--- src/rtl/otter_pkg.sv ---
// Shared OTTER core definitions: RV32I opcodes, instruction layout and the
// trap sequencer state encoding.
package otter_pkg;

  typedef enum logic [6:0] {
    OP_LUI    = 7'b0110111,
    OP_AUIPC  = 7'b0010111,
    OP_JAL    = 7'b1101111,
    OP_JALR   = 7'b1100111,
    OP_BRANCH = 7'b1100011,
    OP_LOAD   = 7'b0000011,
    OP_STORE  = 7'b0100011,
    OP_IMM    = 7'b0010011,
    OP_REG    = 7'b0110011,
    OP_SYSTEM = 7'b1110011
  } opcode_t;

  typedef struct packed {
    logic [6:0] funct7;
    logic [4:0] rs2;
    logic [4:0] rs1;
    logic [2:0] funct3;
    logic [4:0] rd;
    opcode_t    opcode;
  } instr_t;

  typedef enum logic [1:0] {
    IDLE  = 2'd0,
    DRAIN = 2'd1,
    TRAP  = 2'd2
  } trap_state_t;

  localparam logic [31:0] MRET_INSTR = 32'h30200073;

  function automatic logic is_mret(input logic [31:0] ir);
    return ir == MRET_INSTR;
  endfunction

endpackage

--- src/rtl/sync_edge_det.sv ---
// Multi-flop synchronizer for an asynchronous level input with a one-cycle
// pulse on each rising edge seen at the synchronizer output.
module sync_edge_det
  import otter_pkg::*;
#(
  parameter int SYNC_STAGES = 2
) (
  input  logic CLK,
  input  logic RESET,
  input  logic async_in,
  output logic rise
);

  logic [SYNC_STAGES-1:0] sync_q, sync_d;
  logic                   last_q, last_d;

  always_comb begin
    sync_d = {sync_q[SYNC_STAGES-2:0], async_in};
    last_d = sync_q[SYNC_STAGES-1];
  end

  always_ff @(posedge CLK) begin
    if (RESET) begin
      sync_q <= '0;
      last_q <= 1'b0;
    end else begin
      sync_q <= sync_d;
      last_q <= last_d;
    end
  end

  assign rise = sync_q[SYNC_STAGES-1] & ~last_q;

endmodule

--- src/rtl/otter_trap_ctrl.sv ---
// Interrupt/MRET sequencer for the 5-stage OTTER pipeline: takes a pending
// interrupt at a valid EX instruction, drains MEM/WB, then redirects to mtvec.
module otter_trap_ctrl
  import otter_pkg::*;
#(
  parameter int DRAIN_CYCLES = 2,
  parameter int SYNC_STAGES  = 2
) (
  input  logic        CLK,
  input  logic        RESET,
  input  logic        INTR,
  input  logic [31:0] mtvec,
  input  logic        csr_mie_we,
  input  logic        csr_mie_wdata,
  input  logic        ex_valid,
  input  logic [31:0] ex_pc,
  input  logic        ex_branch_taken,
  input  logic [31:0] ex_branch_pc,
  input  logic        ex_mret,
  output logic        if_stall,
  output logic        flush_front,
  output logic        redirect_valid,
  output logic [31:0] redirect_pc,
  output logic [31:0] mepc,
  output logic        mie,
  output logic        busy
);

  localparam int CNT_W = 3;

  trap_state_t      state_q, state_d;
  logic [CNT_W-1:0] cnt_q, cnt_d;
  logic             pending_q, pending_d;
  logic [31:0]      mepc_q, mepc_d;
  logic             mie_q, mie_d;

  logic             intr_rise;
  logic             mret_now;
  logic             take;
  logic             if_stall_c, flush_c, redirect_c;
  logic [31:0]      redirect_pc_c;

  sync_edge_det #(
    .SYNC_STAGES(SYNC_STAGES)
  ) u_sync (
    .CLK     (CLK),
    .RESET   (RESET),
    .async_in(INTR),
    .rise    (intr_rise)
  );

  assign mret_now = ex_valid && ex_mret;
  assign take     = pending_q && mie_q && ex_valid && !ex_mret;

  always_comb begin
    state_d       = state_q;
    cnt_d         = cnt_q;
    pending_d     = pending_q | intr_rise;
    mepc_d        = mepc_q;
    mie_d         = mie_q;
    if_stall_c    = 1'b0;
    flush_c       = 1'b0;
    redirect_c    = 1'b0;
    redirect_pc_c = '0;
    case (state_q)
      IDLE: begin
        if (mret_now) begin
          redirect_c    = 1'b1;
          redirect_pc_c = mepc_q;
          flush_c       = 1'b1;
          mie_d         = 1'b1;
        end else begin
          if (csr_mie_we) mie_d = csr_mie_wdata;
          // The EX instruction retires normally; resume after it.
          if (take) begin
            mepc_d  = ex_branch_taken ? ex_branch_pc : ex_pc + 32'd4;
            flush_c = 1'b1;
            cnt_d   = CNT_W'(DRAIN_CYCLES);
            state_d = DRAIN;
          end
        end
      end
      DRAIN: begin
        if_stall_c = 1'b1;
        flush_c    = 1'b1;
        cnt_d      = cnt_q - 1'b1;
        if (cnt_q == CNT_W'(1)) state_d = TRAP;
      end
      TRAP: begin
        redirect_c    = 1'b1;
        redirect_pc_c = mtvec;
        flush_c       = 1'b1;
        mie_d         = 1'b0;
        // An edge landing in this very cycle must not be lost.
        pending_d     = intr_rise;
        state_d       = IDLE;
      end
      default: state_d = IDLE;
    endcase
  end

  always_ff @(posedge CLK) begin
    if (RESET) begin
      state_q   <= IDLE;
      cnt_q     <= '0;
      pending_q <= 1'b0;
      mepc_q    <= '0;
      mie_q     <= 1'b0;
    end else begin
      state_q   <= state_d;
      cnt_q     <= cnt_d;
      pending_q <= pending_d;
      mepc_q    <= mepc_d;
      mie_q     <= mie_d;
    end
  end

  // Outputs read as zero while RESET is held, whatever the pipeline shows.
  assign if_stall       = !RESET && if_stall_c;
  assign flush_front    = !RESET && flush_c;
  assign redirect_valid = !RESET && redirect_c;
  assign redirect_pc    = RESET ? '0 : redirect_pc_c;
  assign mepc           = RESET ? '0 : mepc_q;
  assign mie            = !RESET && mie_q;
  assign busy           = !RESET && (state_q != IDLE);

endmodule

--- config.mk ---
export PLATFORM = ihp-sg13g2
export DESIGN_NAME = otter_trap_ctrl
export DESIGN_NICKNAME = d
export VERILOG_FILES = /design/src/rtl/otter_pkg.sv /design/src/rtl/sync_edge_det.sv /design/src/rtl/otter_trap_ctrl.sv
export SDC_FILE = /design/constraint.sdc
export NUM_CORES = 1
export LEC_CHECK = 0
export BUFFER_PORTS_ARGS = -buffer_cell sg13g2_buf_2
export CELL_PAD_IN_SITES_DETAIL_PLACEMENT = 1
export CELL_PAD_IN_SITES_GLOBAL_PLACEMENT = 2
export CORE_ASPECT_RATIO = 2
export CORE_UTILIZATION = 28
export DETAILED_ROUTE_END_ITERATION = 6
export GPL_TIMING_DRIVEN = 1
export PLACE_DENSITY_LB_ADDON = 0.1
export SETUP_SLACK_MARGIN = 0.4
export SYNTH_ARGS = -nofsm -noshare
export SYNTH_HDL_FRONTEND = slang
export SYNTH_SLANG_ARGS = --single-unit
--- constraint.sdc ---
create_clock -name CLK -period 1.3 [get_ports CLK]
set_input_delay 0 -clock CLK [delete_from_list [all_inputs] [get_ports CLK]]
set_output_delay 0 -clock CLK [all_outputs]
set_load 0.05 [all_outputs]
## Word-level counts from Yosys, hierarchy flattened

Index checks and enable logic that the tools add are counted.

| operators by class | value |
|---|---|
| muxes and demuxes | 22 |
| add/sub/neg operators | 2 |
| bitwise operators | 4 |
| equality and inequality tests | 7 |
| reduce and logical (&&, ||, !) cells | 20 |

Operators with widths:

| cell | count |
|---|---|
| two-way mux 32 bit | 4 |
| one-hot mux 32 bit (2 select lines) | 1 |
| adder 32 x 3 -> 32 bit (second input constant) | 1 |
| logical AND 1 bit | 9 |
| AND reduction 3 bit | 3 |
| two-way mux 1 bit | 7 |
| two-way mux 2 bit | 3 |
| two-way mux 3 bit | 2 |
| inequality test 2 bit (second input constant) | 3 |
| one-hot mux 1 bit (2 select lines) | 3 |
| one-hot mux 3 bit (2 select lines) | 1 |
| nonzero test 2 bit | 3 |
| one-hot mux 2 bit (2 select lines) | 1 |
| == test 3 x 1 -> 1 bit (second input constant) | 1 |
| inequality test 3 bit (second input constant) | 1 |
| subtractor 3 x 1 -> 3 bit (second input constant) | 1 |
| == test 2 x 1 -> 1 bit (second input constant) | 1 |
| == test 2 bit (second input constant) | 1 |
| logical NOT 1 bit | 2 |
| logical NOT 2 bit | 1 |
| NOT 1 bit | 2 |
| AND reduction 2 bit | 1 |
| OR reduction 2 bit | 1 |
| bitwise AND 1 bit | 1 |
| bitwise OR 1 bit | 1 |

| word-level totals | value |
|---|---|
| output and inout bits | 69 |
| register bits | 42 |

## Logic depth before layout (Yosys ltp)

Gate-level depths: netlist (run 1).

| depth | value |
|---|---|
| depth after elaboration | 7 |
| gate-level depth with buffers | 8 |
| depth with buffers taken out | 5 |

## Cells and area by module

Synthesis (run 1) repeated with hierarchy kept, for this count alone.

| second synthesis, totals | value |
|---|---|
| cell total of the unflattened synthesis | 450 |
| area total of the unflattened synthesis | 5799.4 um^2 |

Modules (own cells, without submodules):

| module | area each (um^2) | cells each | times used |
|---|---|---|---|
| otter_trap_ctrl | 5601.7 | 442 | 1 |
| sync_edge_det | 197.8 | 8 | 1 |

## Worst setup path after synthesis (run 1)

No wires, ideal clock.

| timing | value |
|---|---|
| path type | flip-flop to flip-flop |
| start | reg state_q[0] |
| end | reg mepc_q[27] |
| period minus slack after synthesis | 1064 ps |
| cell stages (with the launch flop) | 9 |
| data arrival time | 936 ps |
| path buffers | 3 |
| setup time | 128 ps |
| setup slack | 236 ps |
| required time | 1172 ps |
| path through | dfrbpq_1 -> buf_2 -> nor2_1 -> nand3_1 -> buf_4 -> nor2_1 -> nand2_1 -> buf_4 -> o21ai_1 |

| between the ends | value |
|---|---|
| cells in the longest elaborated chain, start to end | 2 |

Ends and longest elaborated chain:

| element | RTL line | text |
|---|---|---|
| start, declared | otter_trap_ctrl.sv:31 | `trap_state_t state_q, state_d;` |
| start signal, assigned | otter_trap_ctrl.sv:110 | `state_q <= state_d;` |
| logical NOT 2 bit | otter_trap_ctrl.sv:65 | `case (state_q)` |
| AND reduction 3 bit (no source line) | - |  |
| end signal, assigned | otter_trap_ctrl.sv:113 | `mepc_q <= mepc_d;` |
| end, declared | otter_trap_ctrl.sv:34 | `logic [31:0] mepc_q, mepc_d;` |

No other way between the ends.
A chain may end at the register's enable or synchronous reset.

## Worst setup path after layout (run 1)

| timing | value |
|---|---|
| start | reg state_q[0] |
| end | out redirect_pc[18] |

| between the ends | value |
|---|---|
| cells in the longest elaborated chain, start to end | 3 |
| elaborated cells between the ends (all ways) | 4 |
| classes of those cells | 1 x eq/ne; 2 x mux; 1 x reduce/logical |

Ends and longest elaborated chain:

| element | RTL line | text |
|---|---|---|
| == test 2 bit or logical NOT 2 bit (tied branches) | otter_trap_ctrl.sv:65 |  |
| one-hot mux 32 bit (2 select lines) * | otter_trap_ctrl.sv:65 |  |
| two-way mux 32 bit * | otter_trap_ctrl.sv:122 | `assign redirect_pc = RESET ? '0 : redirect_pc_c;` |
| end, declared | otter_trap_ctrl.sv:23 | `output logic [31:0] redirect_pc,` |

Every way passes the cells marked *; elsewhere a longest branch is shown, timed or not.

==> results.tsv, run 1 <==
stage	metric	value	unit
yosys	synth_top_area_share	35.5	%
finish	area_of_the_multi_input_gates	0.00339	sq mm
pwr	netSwitchingFraction	19.1	%
setup_path	crit_chain	nor2_2, nand2b_1, nor2_2, buf_8, buf_8, a22oi_1, inv_2, buf_8	
global_routing	number_of_global_route_vias_before_repair	4051	
clock_tree	h_tree_depth	3	
sta	slew_viol_final	0	
pwr	seq_power_share	58.2	%
pwr	cellInternalPower	2460	uW
placement	routabilityCongestion	0.533	
yosys	synthFlopType	sg13g2_dfrbpq_1	
pwr	power_frac_comb	12.4	%
setup_path	worst_setup_path_end_kind	output port	
setup_path	critical_path.top_delay_family	buffers and inverters	
floorplanning	boundaryPins	173	
sta	finalCriticalPeriod	1100	ps
clock_tree	clock-root-buffer	sg13g2_buf_8	
routing	dr_total_vias	3881	
setup_path	cp.required	1300	ps
run_status	outcome	finished, final reports clean	
yosys	synthMostInstantiatedCell	sg13g2_nand2_1	
setup_path	crit_arrival	1100	ps
finish	areaGrowthSynthToFinish	62.8	%
global_routing	grt_first_pass_wirelength	30500	um
finish	layout-drive-gt1-share	41.5	%
pwr	cellPowerDensity	323	mW/mm^2
placement	dp.final_hpwl	17800	um
run	max-cap-violations	0	
global_routing	grt.total_usage	8.61	%
placement	io_buffer_count	172	
pwr	clock_network_power_share	29.4	%
floorplanning	core.rowCount	53	
finish	final.fill_count	1496	
pwr	cellLeakagePower	0.683	uW
yosys	synth.yosys.seq_area_share	35.5	%
sta	hold_violations	0	
setup_path	worst-path-max-fanout	7	
sta	clock-skew-final	2.06	ps
sta	total_negative_slack_for_setup_checks	0	ps
floorplanning	starting_density_of_the_core	28.6	%
yosys	syn-instance-count	444	
setup_path	crit_slowest_cell	sg13g2_dfrbpq_2	
setup_path	critical_path.max_stage_delay	190	ps
floorplanning	fp.dieArea	0.0326	sq mm
placement	placedCellCount	678	
pwr	peakVddDrop	4.94	mV
sta	final_worst_setup_slack	205	ps
routing	detailedRoute.firstPassIterationCount	6	
sta	final_min_period_over_clock_period	84.3	%
setup_path	critical_path.most_common_cell	sg13g2_buf_8	
clock_tree	cts_num_sinks	42	
global_routing	globalRoute.totalOverflow	0	
clock_tree	tritoncts	done	
sta	tightest_slew	274	ps
clock_tree	clock_tree.buffer_depth	2	
clock_tree	clk-insertion-delay-late	180	ps
setup_path	type_of_origin_of_the_critical_path	flip-flop	
sta	worst_slew_margin_rel	89.1	%
setup_path	critical_path_buf_inv_count	4	
sta	rsz0062_at_grt	yes	
floorplanning	chip_width	137	um
yosys	synth_area	0.00580	sq mm
yosys	synth_top_cells_by_count	sg13g2_nand2_1 (51), sg13g2_inv_1 (44), sg13g2_dfrbpq_1 (42), sg13g2_o21ai_1 (39), sg13g2_nor2b_1 (35)	
floorplanning	core-area	0.0203	sq mm
clock_tree	cts_inserted_buffers	9	
yosys	number_of_synthesis_warnings	1	
finish	instances_no_fill	716	
placement	pre_cts_slack	65.4	ps
finish	finish.net_count	816	
yosys	post_syn_area_per_cell	13.1	sq um
routing	drc_errors	0	
global_routing	grt_antenna_before_repair	0	
global_routing	largest_net_degree_at_the_start_of_global_routing	9	
pwr	p_switching	582	uW
routing	post_drt_wl_per_cell	29.7	um
finish	antenna_cells_inserted	0	
yosys	ys_seq_elements	42	
clock_tree	worst_setup_hold_path_clk_slew	30	ps
routing	routed_wirelength	21200	um
sta	max_clock_freq	0.913	GHz
setup_path	worst-setup-path-type	reg -> out	
sta	pins_over_their_fanout_limit	0	
min_path	min_delay_path_class	in -> reg	
routing	drt-vias-per-instance	5.42	
sta	final-setup-viol-count	0	
floorplanning	tap_cell_count	0	
floorplanning	fp.dieH	238	um
yosys	cell_taking_the_most_area_after_synthesis	sg13g2_dfrbpq_1	
routing	first_iter_violations	189	
yosys	netlist_top_cells_area	sg13g2_dfrbpq_1 (36%), sg13g2_nand2_1 (6.4%), sg13g2_o21ai_1 (6.1%), sg13g2_a22oi_1 (6.0%), sg13g2_nor2b_1 (5.5%)	
routing	antenna_violating_nets_post_route	0	
finish	layout.area.seq	0.00206	sq mm
yosys	synth_cell_type_count	33	
## flip-flops by register name, indices dropped and copies added (netlist names)
signal         cells
cnt_q              3
mepc_q            32
mie_q              1
pending_q          1
state_q            2
u_sync.last_q      1
u_sync.sync_q      2
## kinds of logic after synthesis
kind of cell | Yosys count | synth area share (%)
XOR/XNOR | 27 | 6.76
multiplexers | 2 | 0.626
buffers and inverters | 76 | 8.96
AO/OA/AOI/OAI | 111 | 19.5
flip-flops | 42 | 35.5
other | 1 | 0.125
AND/OR/NAND/NOR | 185 | 28.6
## worst register-to-register path: stages (launching register included)
cell,delay [ps]
sg13g2_dfrbpq_1,180
sg13g2_and2_2,130
sg13g2_nand3_1,120
sg13g2_buf_1,100
sg13g2_nor2_2,90
sg13g2_nand2_2,110
sg13g2_buf_8,120
sg13g2_o21ai_1,100
## metrics by stage
| step | hold WS (ps) | instance area [sq um] | total power (uW) | utilization (%) |
|---|---|---|---|---|
| 4_1_cts | 35.0 | 9010 | 3050 | 44.4 |
| 3_3_place_gp | 163 | 7930 | 2120 | 39.1 |
| 3_5_place_dp | 164 | 7930 | 2130 | 39.1 |
| 5_1_grt | 35.9 | 9440 | 3160 | 46.5 |
| 6_report | 46.0 | 9440 | 3050 | 46.5 |
| 2_1_floorplan | 90.1 | 6300 | 1940 | - |
## path summary, 6_finish.rpt
kind	from	end	slack (ps)	depth (start not counted)
min reg2reg	u_sync.sync_q[0]$_SDFF_PP0_	u_sync.sync_q[1]$_SDFF_PP0_	260	1
min	ex_pc[1]	mepc_q[1]$_SDFFE_PP0P_	50	3
max reg2reg	mie_q$_SDFFE_PP0P_	mepc_q[26]$_SDFFE_PP0P_	210	7
max	state_q[0]$_SDFFE_PP0P_	redirect_pc[18]	200	8
## layout make-up
type	count	share of cell area, %
tie	42	3.23
clock buffer	9	2.25
timing repair buffer	248	33.2
multi-input combinational	325	36.0
inverter	44	3.15
sequential	42	21.8
clock inverter	6	0.346
## layout by cell type, fill, tap and decap left out, types with 10 or more instances in the layout
cell / netlist / routed
sg13g2_nand3_1: 21 / 21
sg13g2_inv_2: 0 / 29
sg13g2_buf_2: 9 / 154
sg13g2_a21oi_1: 24 / 15
sg13g2_dfrbpq_1: 42 / 40
sg13g2_a21o_1: 13 / 13
sg13g2_tiehi: 1 / 42
sg13g2_o21ai_1: 39 / 39
sg13g2_nand2_1: 51 / 40
sg13g2_xnor2_1: 17 / 17
sg13g2_nor3_1: 16 / 12
sg13g2_buf_1: 20 / 33
sg13g2_nand2_2: 1 / 12
sg13g2_buf_8: 1 / 56
sg13g2_xor2_1: 10 / 10
sg13g2_inv_1: 44 / 20
sg13g2_a22oi_1: 32 / 32
sg13g2_nor2b_1: 35 / 32
sg13g2_nor2_1: 17 / 12
## power groups by stage
stage | clock (uW) | sequential, uW | combinational [uW]
after floorplan | 0 | 1790 | 154
after detailed placement | 0 | 1790 | 338
final | 895 | 1770 | 378
after global routing | 975 | 1770 | 414
after CTS | 915 | 1770 | 360
after global placement | 0 | 1790 | 335
## per-layer routing
metal	part of all wire [%]	up-vias	GRT usage (%)	routed length, um
Metal2	58	1784	22.8	12300
Metal3	40	51	12.2	8500
Metal5	0	-	0	0
Metal4	2.3	0	0.298	482
Metal1	-	2046	-	-
## repair_timing
item,CTS,global route
setup buffers,13,9
hold buffers,1,0
endpoints found under the hold margin,1,0
resized for setup,114,43
pin swaps,24,35
setup endpoints to repair,70,79
No activity file was read; power rests on OpenSTA's default activity.
==> inputs of run 2 (changes only) <==
--- a/config.mk
+++ b/config.mk
@@ -9,7 +9,7 @@
 export CELL_PAD_IN_SITES_DETAIL_PLACEMENT = 1
 export CELL_PAD_IN_SITES_GLOBAL_PLACEMENT = 2
 export CORE_ASPECT_RATIO = 2
-export CORE_UTILIZATION = 28
+export CORE_UTILIZATION = 25
 export DETAILED_ROUTE_END_ITERATION = 6
 export GPL_TIMING_DRIVEN = 1
 export PLACE_DENSITY_LB_ADDON = 0.1
==> constraint.sdc (replaced) <==
create_clock -name CLK -period 0.96 [get_ports CLK]
set_input_delay 0 -clock CLK [delete_from_list [all_inputs] [get_ports CLK]]
set_output_delay 0 -clock CLK [all_outputs]
set_load 0.05 [all_outputs]
==> run 2 against run 1 <==
The flow now finishes with violations (setup timing). Die area increased by 9.5%. Register-to-register slack got worse by 370 ps. Sequential cell count unchanged. Clock power increased by 37%. Sequential power increased by 36%. Sequential share of layout area decreased by 2.7 points. Critical path depth unchanged. Worst hold slack got worse by 5.9 ps. Wire length increased by 5.2%. Clock skew increased by 1.6 ps. Design area increased by 17%. Utilization increased by 2.1 points. Critical path type unchanged. Largest power group unchanged.
==> results.tsv, run 2 (synthesized netlist as in run 1, its figures left out) <==
stage	metric	value	unit	change
clock_tree	clock-root-buffer	sg13g2_buf_8		unchanged
sta	max_clock_freq	0.891	GHz	
floorplanning	chip_width	143	um	was 137 um
global_routing	use_metal4	0.177	%	was 0.298%
pwr	cellLeakagePower	0.761	uW	was 0.683 uW
pwr	cellPowerDensity	385	mW/mm^2	was 323 mW/mm^2
global_routing	grt.busiest_layer	Metal2		unchanged
setup_path	worst-setup-path-type	reg -> out		unchanged
finish	top_regs	mepc_q x32, cnt_q x3		unchanged
sta	worst_slew_margin_rel	90.1	%	was 89.1%
clock_tree	worst_setup_hold_path_clk_slew	30	ps	about the same
setup_path	worst-path-max-fanout	8		was 7
finish	finish.net_count	903		was 816
sta	finalCriticalPeriod	1120	ps	
routing	first_iter_violations	166		was 189
clock_tree	tritoncts	done		unchanged
floorplanning	core.rowCount	56		was 53
routing	post_drt_wl_per_cell	27.8	um	was 29.7 um
clock_tree	clock_tree.buffer_depth	2		unchanged
finish	largest_register_ff_count	32		unchanged
routing	detailedRoute.firstPassIterationCount	4		was 6
global_routing	grt.total_usage	8.39	%	was 8.61%
floorplanning	core-area	0.0227	sq mm	was 0.0203 sq mm
setup_path	cp.required	960	ps	was 1300 ps
run_status	outcome	finished, violations left		was finished, final reports clean
placement	dp.final_hpwl	18100	um	was 17800 um
sta	final_min_period_over_clock_period	117	%	
finish	areaGrowthSynthToFinish	90.2	%	was 62.8%
sta	pins_over_their_fanout_limit	0		unchanged
routing	antenna_violating_nets_post_route	0		unchanged
global_routing	metal2_track_usage_gr	22.1	%	was 22.8%
finish	most_common_library_cell_in_the_layout_ignoring_fill_and_taps	sg13g2_buf_2		unchanged
clock_tree	cts_num_sinks	42		unchanged
finish	layout-drive-gt1-share	47.1	%	was 41.5%
global_routing	grt_first_pass_wirelength	32600	um	was 30500 um
sta	tightest_slew	248	ps	was 274 ps
finish	layout.core_utilization	48.6	%	was 46.5%
setup_path	worst_setup_path_end_kind	output port		unchanged
clock_tree	cts_inserted_buffers	9		unchanged
placement	routabilityCongestion	0.578		was 0.533
global_routing	globalRoute.totalOverflow	0		unchanged
sta	clock-skew-final	3.62	ps	was 2.06 ps
run	max-cap-violations	0		unchanged
sta	rsz0062_at_grt	yes		unchanged
placement	io_buffer_count	172		unchanged
pwr	power_after_layout	4240	uW	was 3050 uW
finish	top_register	mepc_q		unchanged
sta	final_worst_setup_slack	-163	ps	was 205 ps
pwr	peakVddDrop	10.1	mV	was 4.94 mV
finish	final.fill_count	1636		was 1496
routing	dr_total_vias	4084		was 3881
global_routing	number_of_global_route_vias_before_repair	4471		was 4051
floorplanning	fp.dieH	250	um	was 238 um
setup_path	crit_arrival	1120	ps	was 1100 ps
sta	hold_violations	0		unchanged
run_status	failing_checks	setup timing		
floorplanning	starting_density_of_the_core	25.6	%	was 28.6%
floorplanning	boundaryPins	173		unchanged
floorplanning	tap_cell_count	0		unchanged
global_routing	grt.metal3_usage	12.3	%	was 12.2%
finish	antenna_cells_inserted	0		unchanged
clock_tree	clk-insertion-delay-late	180	ps	about the same
routing	routed_wirelength	22400	um	was 21200 um
global_routing	grt_antenna_before_repair	0		unchanged
finish	commonest_cells_after_routing_fill_and_taps_aside	sg13g2_buf_2 (123), sg13g2_buf_8 (105), sg13g2_buf_1 (96)		was sg13g2_buf_2 (154), sg13g2_buf_8 (56), sg13g2_tiehi (42)
global_routing	largest_net_degree_at_the_start_of_global_routing	9		unchanged
sta	slew_viol_final	0		unchanged
floorplanning	fp.dieArea	0.0357	sq mm	was 0.0326 sq mm
routing	drc_errors	0		unchanged
finish	layout.area.seq	0.00211	sq mm	was 0.00206 sq mm
sta	final-setup-viol-count	69		was 0
routing	drt-vias-per-instance	5.09		was 5.42
min_path	min_delay_path_class	in -> reg		unchanged
sta	fin_worst_hold_slack	40.1	ps	was 46.0 ps
clock_tree	h_tree_depth	3		unchanged
finish	area_of_the_multi_input_gates	0.00351	sq mm	was 0.00339 sq mm
setup_path	type_of_origin_of_the_critical_path	flip-flop		unchanged
## run 2: cell type report
cell class                      count  area share, %
Clock buffer                        9           1.93
Clock inverter                      6          0.296
Inverter                           44           2.72
Multi-Input combinational cell    325           31.8
Sequential cell                    42           19.1
Tie cell                           42           2.77
Timing Repair Buffer              335           41.3
## run 2: timing repair
item	CTS	global route
hold buffers	1	1
endpoints found under the hold margin	1	1
setup buffers	44	11
pin swaps	48	39
gates resized for setup	202	61
endpoints found under the setup margin	108	108
## run 2: path summary, 6_finish.rpt
check                               from                          end  slack (ps)  cells past startpoint
max              state_q[0]$_SDFFE_PP0P_              redirect_pc[10]        -160                      8
min                     ex_branch_pc[28]      mepc_q[28]$_SDFFE_PP0P_          40                      3
max reg2reg           mie_q$_SDFFE_PP0P_      mepc_q[21]$_SDFFE_PP0P_        -160                      9
min reg2reg  u_sync.sync_q[0]$_SDFF_PP0_  u_sync.sync_q[1]$_SDFF_PP0_         270                      1
## run 2: critical path, cell delays in order, from the launching register on
cell	delay, ps
sg13g2_dfrbpq_2	180
sg13g2_buf_2	90
sg13g2_or2_1	120
sg13g2_nor2_2	120
sg13g2_buf_8	130
sg13g2_buf_16	80
sg13g2_a22oi_1	80
sg13g2_inv_2	50
sg13g2_buf_8	90
## run 2: per-layer routing
layer | routed length, um | vias to the layer above | share of wire (%)
Metal1 | - | 2220 | -
Metal2 | 12800 | 1806 | 57
Metal3 | 8980 | 58 | 40
Metal4 | 542 | 0 | 2.4
Metal5 | 0 | - | 0
## run 2: per-stage QoR
stage	worst slack [ps]	cells	setup TNS, ps	instance area (sq um)
floorplan	-18.5	485	-50.5	6450
global placement	-170	731	-4080	8620
detailed placement	-226	731	-4880	8620
CTS	-193	791	-9350	10500
global route	-281	803	-15180	11000
finish	-163	803	-8300	11000
## run 2: power breakdown
group | switching [uW] | internal, uW
combinational | 301 | 304
clock | 518 | 708
sequential | 7.79 | 2400
==> inputs of run 3 (changes only) <==
==> constraint.sdc (replaced) <==
create_clock -name CLK -period 0.96 [get_ports CLK]
set_input_delay 0 -clock CLK [delete_from_list [all_inputs] [get_ports CLK]]
set_output_delay 0 -clock CLK [all_outputs]
set_load 0.01 [all_outputs]
==> run 3 against run 2 <==
The run still ends with setup timing unresolved. Clock power fell by 4%. Highest routed layer unchanged. Setup slack got worse by 22 ps. Wire length is 0.64% higher. Clock skew about the same. Worst hold slack better by 13 ps. Utilization shrank 4.9 points. Clock-buffer cell count unchanged. Sequential share of layout area grew 2.2 points. Largest cell class is now multi-input gates. Sequential power barely moved.
==> results.tsv, run 3 (synthesized netlist as in run 1, its figures left out) <==
stage	metric	value	unit	change
run_status	outcome	finished, violations left		unchanged
run_status	failing_checks	setup timing		unchanged
floorplanning	fp.dieH	250	um	unchanged
setup_path	crit_arrival	1140	ps	was 1120 ps
placement	placedCellCount	734		was 731
global_routing	globalRoute.totalOverflow	0		unchanged
placement	dp.final_hpwl	18900	um	was 18100 um
routing	dr_total_vias	4226		was 4084
sta	total_negative_slack_for_setup_checks	-9160	ps	was -8300 ps
routing	detailedRoute.firstPassIterationCount	4		unchanged
pwr	power_after_layout	4150	uW	was 4240 uW
min_path	holdPathStages	3		unchanged
clock_tree	cts_inserted_buffers	9		unchanged
clock_tree	cts_num_sinks	42		unchanged
floorplanning	core.rowCount	56		unchanged
setup_path	critical_path_buf_inv_count	6		was 5
pwr	cellLeakagePower	0.790	uW	was 0.761 uW
clock_tree	tritoncts	done		unchanged
clock_tree	clock-root-buffer	sg13g2_buf_8		unchanged
global_routing	grt_antenna_before_repair	0		unchanged
setup_path	worst-path-max-fanout	7		was 8
setup_path	worst-r2r-setup-slack	-180	ps	was -160 ps
finish	antenna_cells_inserted	0		unchanged
setup_path	type_of_origin_of_the_critical_path	flip-flop		unchanged
pwr	seq_power_share	58.0	%	was 56.8%
routing	antenna_violating_nets_post_route	0		unchanged
sta	final-setup-viol-count	68		was 69
clock_tree	h_tree_depth	3		unchanged
setup_path	worst_setup_path_end_kind	output port		unchanged
setup_path	critical_path.top_delay_family	buffers and inverters		unchanged
routing	routed_wirelength	22500	um	was 22400 um
floorplanning	starting_density_of_the_core	25.6	%	unchanged
clock_tree	clock_tree.buffer_depth	2		unchanged
sta	max_clock_freq	0.874	GHz	was 0.891 GHz
pwr	netSwitchingFraction	18.4	%	was 19.5%
routing	detail_route.wirelength.metal2	12700	um	was 12800 um
pwr	p_switching	765	uW	was 827 uW
floorplanning	boundaryPins	173		unchanged
global_routing	number_of_global_route_vias_before_repair	4416		was 4471
pwr	power_frac_comb	13.6	%	was 14.3%
sta	pins_over_their_fanout_limit	0		unchanged
clock_tree	worst_setup_hold_path_clk_slew	30	ps	about the same
placement	io_buffer_count	172		unchanged
sta	hold_violations	0		unchanged
setup_path	cp.required	960	ps	about the same
setup_path	critical_path.max_stage_delay	180	ps	about the same
sta	worst_slew_margin_rel	86.6	%	was 90.1%
sta	tightest_slew	336	ps	was 248 ps
finish	layout.area.seq	0.00211	sq mm	about the same
setup_path	timing.rr.end	mepc_q[28]$_SDFFE_PP0P_		was mepc_q[21]$_SDFFE_PP0P_
min_path	hold_wc_startpoint	ex_branch_pc[2]		was ex_branch_pc[28]
min_path	hold_path_end	mepc_q[2]$_SDFFE_PP0P_		was mepc_q[28]$_SDFFE_PP0P_
finish	instances_no_fill	798		was 803
sta	rsz0062_at_grt	yes		unchanged
setup_path	crit_slowest_cell	sg13g2_dfrbpq_2		unchanged
setup_path	regToRegStartpoint	state_q[0]$_SDFFE_PP0P_		was mie_q$_SDFFE_PP0P_
pwr	cellInternalPower	3390	uW	was 3410 uW
routing	route.metal3.wl	9080	um	was 8980 um
floorplanning	tap_cell_count	0		unchanged
pwr	clock_network_power_share	28.3	%	was 28.9%
finish	finish.net_count	898		was 903
routing	drt-vias-per-instance	5.30		was 5.09
setup_path	timing.reg2reg.worst_path_depth	9		unchanged
placement	routabilityCongestion	0.539		was 0.578
global_routing	grt.total_usage	8.30	%	was 8.39%
finish	top_regs	mepc_q x32, cnt_q x3		unchanged
finish	area_of_the_multi_input_gates	0.00350	sq mm	was 0.00351 sq mm
finish	largest_register_ff_count	32		unchanged
run	max-cap-violations	0		unchanged
floorplanning	chip_width	143	um	unchanged
routing	first_iter_violations	216		was 166
routing	dr_wl_metal4	744	um	was 542 um
sta	slew_viol_final	0		unchanged
sta	finalCriticalPeriod	1140	ps	was 1120 ps
setup_path	crit_chain	nor2_2, buf_2, nand2b_1, nor2_2, buf_8, buf_16, buf_1, a22oi_1, inv_1, buf_2		was buf_2, or2_1, nor2_2, buf_8, buf_16, a22oi_1, inv_2, buf_8
global_routing	largest_net_degree_at_the_start_of_global_routing	9		unchanged
routing	post_drt_wl_per_cell	28.2	um	was 27.8 um
floorplanning	core-area	0.0227	sq mm	unchanged
finish	areaGrowthSynthToFinish	71.0	%	was 90.2%
finish	layout-drive-gt1-share	43.5	%	was 47.1%
routing	drc_errors	0		unchanged
setup_path	worst-setup-path-type	reg -> out		unchanged
global_routing	grt_first_pass_wirelength	32300	um	was 32600 um
floorplanning	fp.dieArea	0.0357	sq mm	unchanged
pwr	cellPowerDensity	419	mW/mm^2	was 385 mW/mm^2
clock_tree	clk-insertion-delay-late	170	ps	was 180 ps
finish	top_register	mepc_q		unchanged
sta	final_min_period_over_clock_period	119	%	was 117%
finish	final.fill_count	1700		was 1636
finish	commonest_cells_after_routing_fill_and_taps_aside	sg13g2_buf_2 (193), sg13g2_buf_1 (91), sg13g2_inv_1 (47)		was sg13g2_buf_2 (123), sg13g2_buf_8 (105), sg13g2_buf_1 (96)
finish	most_common_library_cell_in_the_layout_ignoring_fill_and_taps	sg13g2_buf_2		unchanged
pwr	peakVddDrop	12.1	mV	was 10.1 mV
min_path	min_delay_path_class	in -> reg		unchanged
sta	clock-skew-final	3.80	ps	was 3.62 ps
sta	final_worst_setup_slack	-185	ps	was -163 ps
[run 3: changes by cell type in the layout (fill, tap and decap cells not counted), sizes merged]
cell / delta
buf: -4
dlygate4sd3: -1
[run 3: worst max-delay path by stage]
stage | from | end | slack [ps] | cells past startpoint
after global routing | state_q[0]$_SDFFE_PP0P_ | redirect_pc[13] | -300 | 9
after CTS | state_q[1]$_SDFFE_PP0P_ | mepc_q[24]$_SDFFE_PP0P_ | -160 | 8
final | state_q[0]$_SDFFE_PP0P_ | redirect_pc[14] | -180 | 10
after detailed placement | ex_pc[11] | mepc_q[13]$_SDFFE_PP0P_ | -240 | 8
after global placement | ex_pc[11] | mepc_q[13]$_SDFFE_PP0P_ | -190 | 8
after floorplan | state_q[0]$_SDFFE_PP0P_ | mepc_q[21]$_SDFFE_PP0P_ | -20 | 7
[run 3: timing repair]
item                                    in CTS  in global routing
endpoints found under the hold margin        1                  0
hold buffers                                 1                  0
gates resized for setup                     96                 57
pin swaps                                   22                 19
setup buffers                               26                 22
endpoints found under the setup margin     108                108
[run 3: area by class of cell]
class / instances / share of cell area, %
multi-input cells: 325 / 35.3
tie cells: 42 / 3.08
inverters: 44 / 2.58
repair buffers: 330 / 35.2
clock buffers: 9 / 2.14
flip-flops and latches: 42 / 21.3
clock inverters: 6 / 0.329
[run 3: worst register-to-register path, stage by stage, from the launching register on]
cell and delay (ps):
sg13g2_dfrbpq_2 180, sg13g2_nor2_2 80, sg13g2_buf_1 90, sg13g2_nand3_1 130, sg13g2_buf_8 130, sg13g2_buf_4 80, sg13g2_buf_8 80, sg13g2_buf_8 80
sg13g2_nor2_1 70, sg13g2_a221oi_1 90
[run 3: metrics by stage]
stage	setup WS (ps)	hold WS [ps]	instance area, sq um	util (%)
global placement	-193	167	8490	37.5
global route	-295	42.5	9910	43.7
finish	-185	53.5	9910	43.7
CTS	-156	30.6	9450	41.7
detailed placement	-240	168	8490	37.5
floorplan	-17.5	90.1	6290	-
[run 3: routing by layer]
metal / share of wire, % / GRT usage, % / vias to the layer above
Metal5: 0 / 0 / -
Metal4: 3.3 / 0.101 / 0
Metal3: 40 / 12.0 / 88
Metal2: 56 / 22.1 / 1928
Metal1: - / - / 2210
[run 3: power by group through the flow]
stage	sequential [uW]	combinational, uW	clock, uW
after floorplan	2420	192	0
after global placement	2420	491	0
after detailed placement	2420	498	0
after CTS	2410	539	1220
after global routing	2410	622	1280
final	2410	567	1180
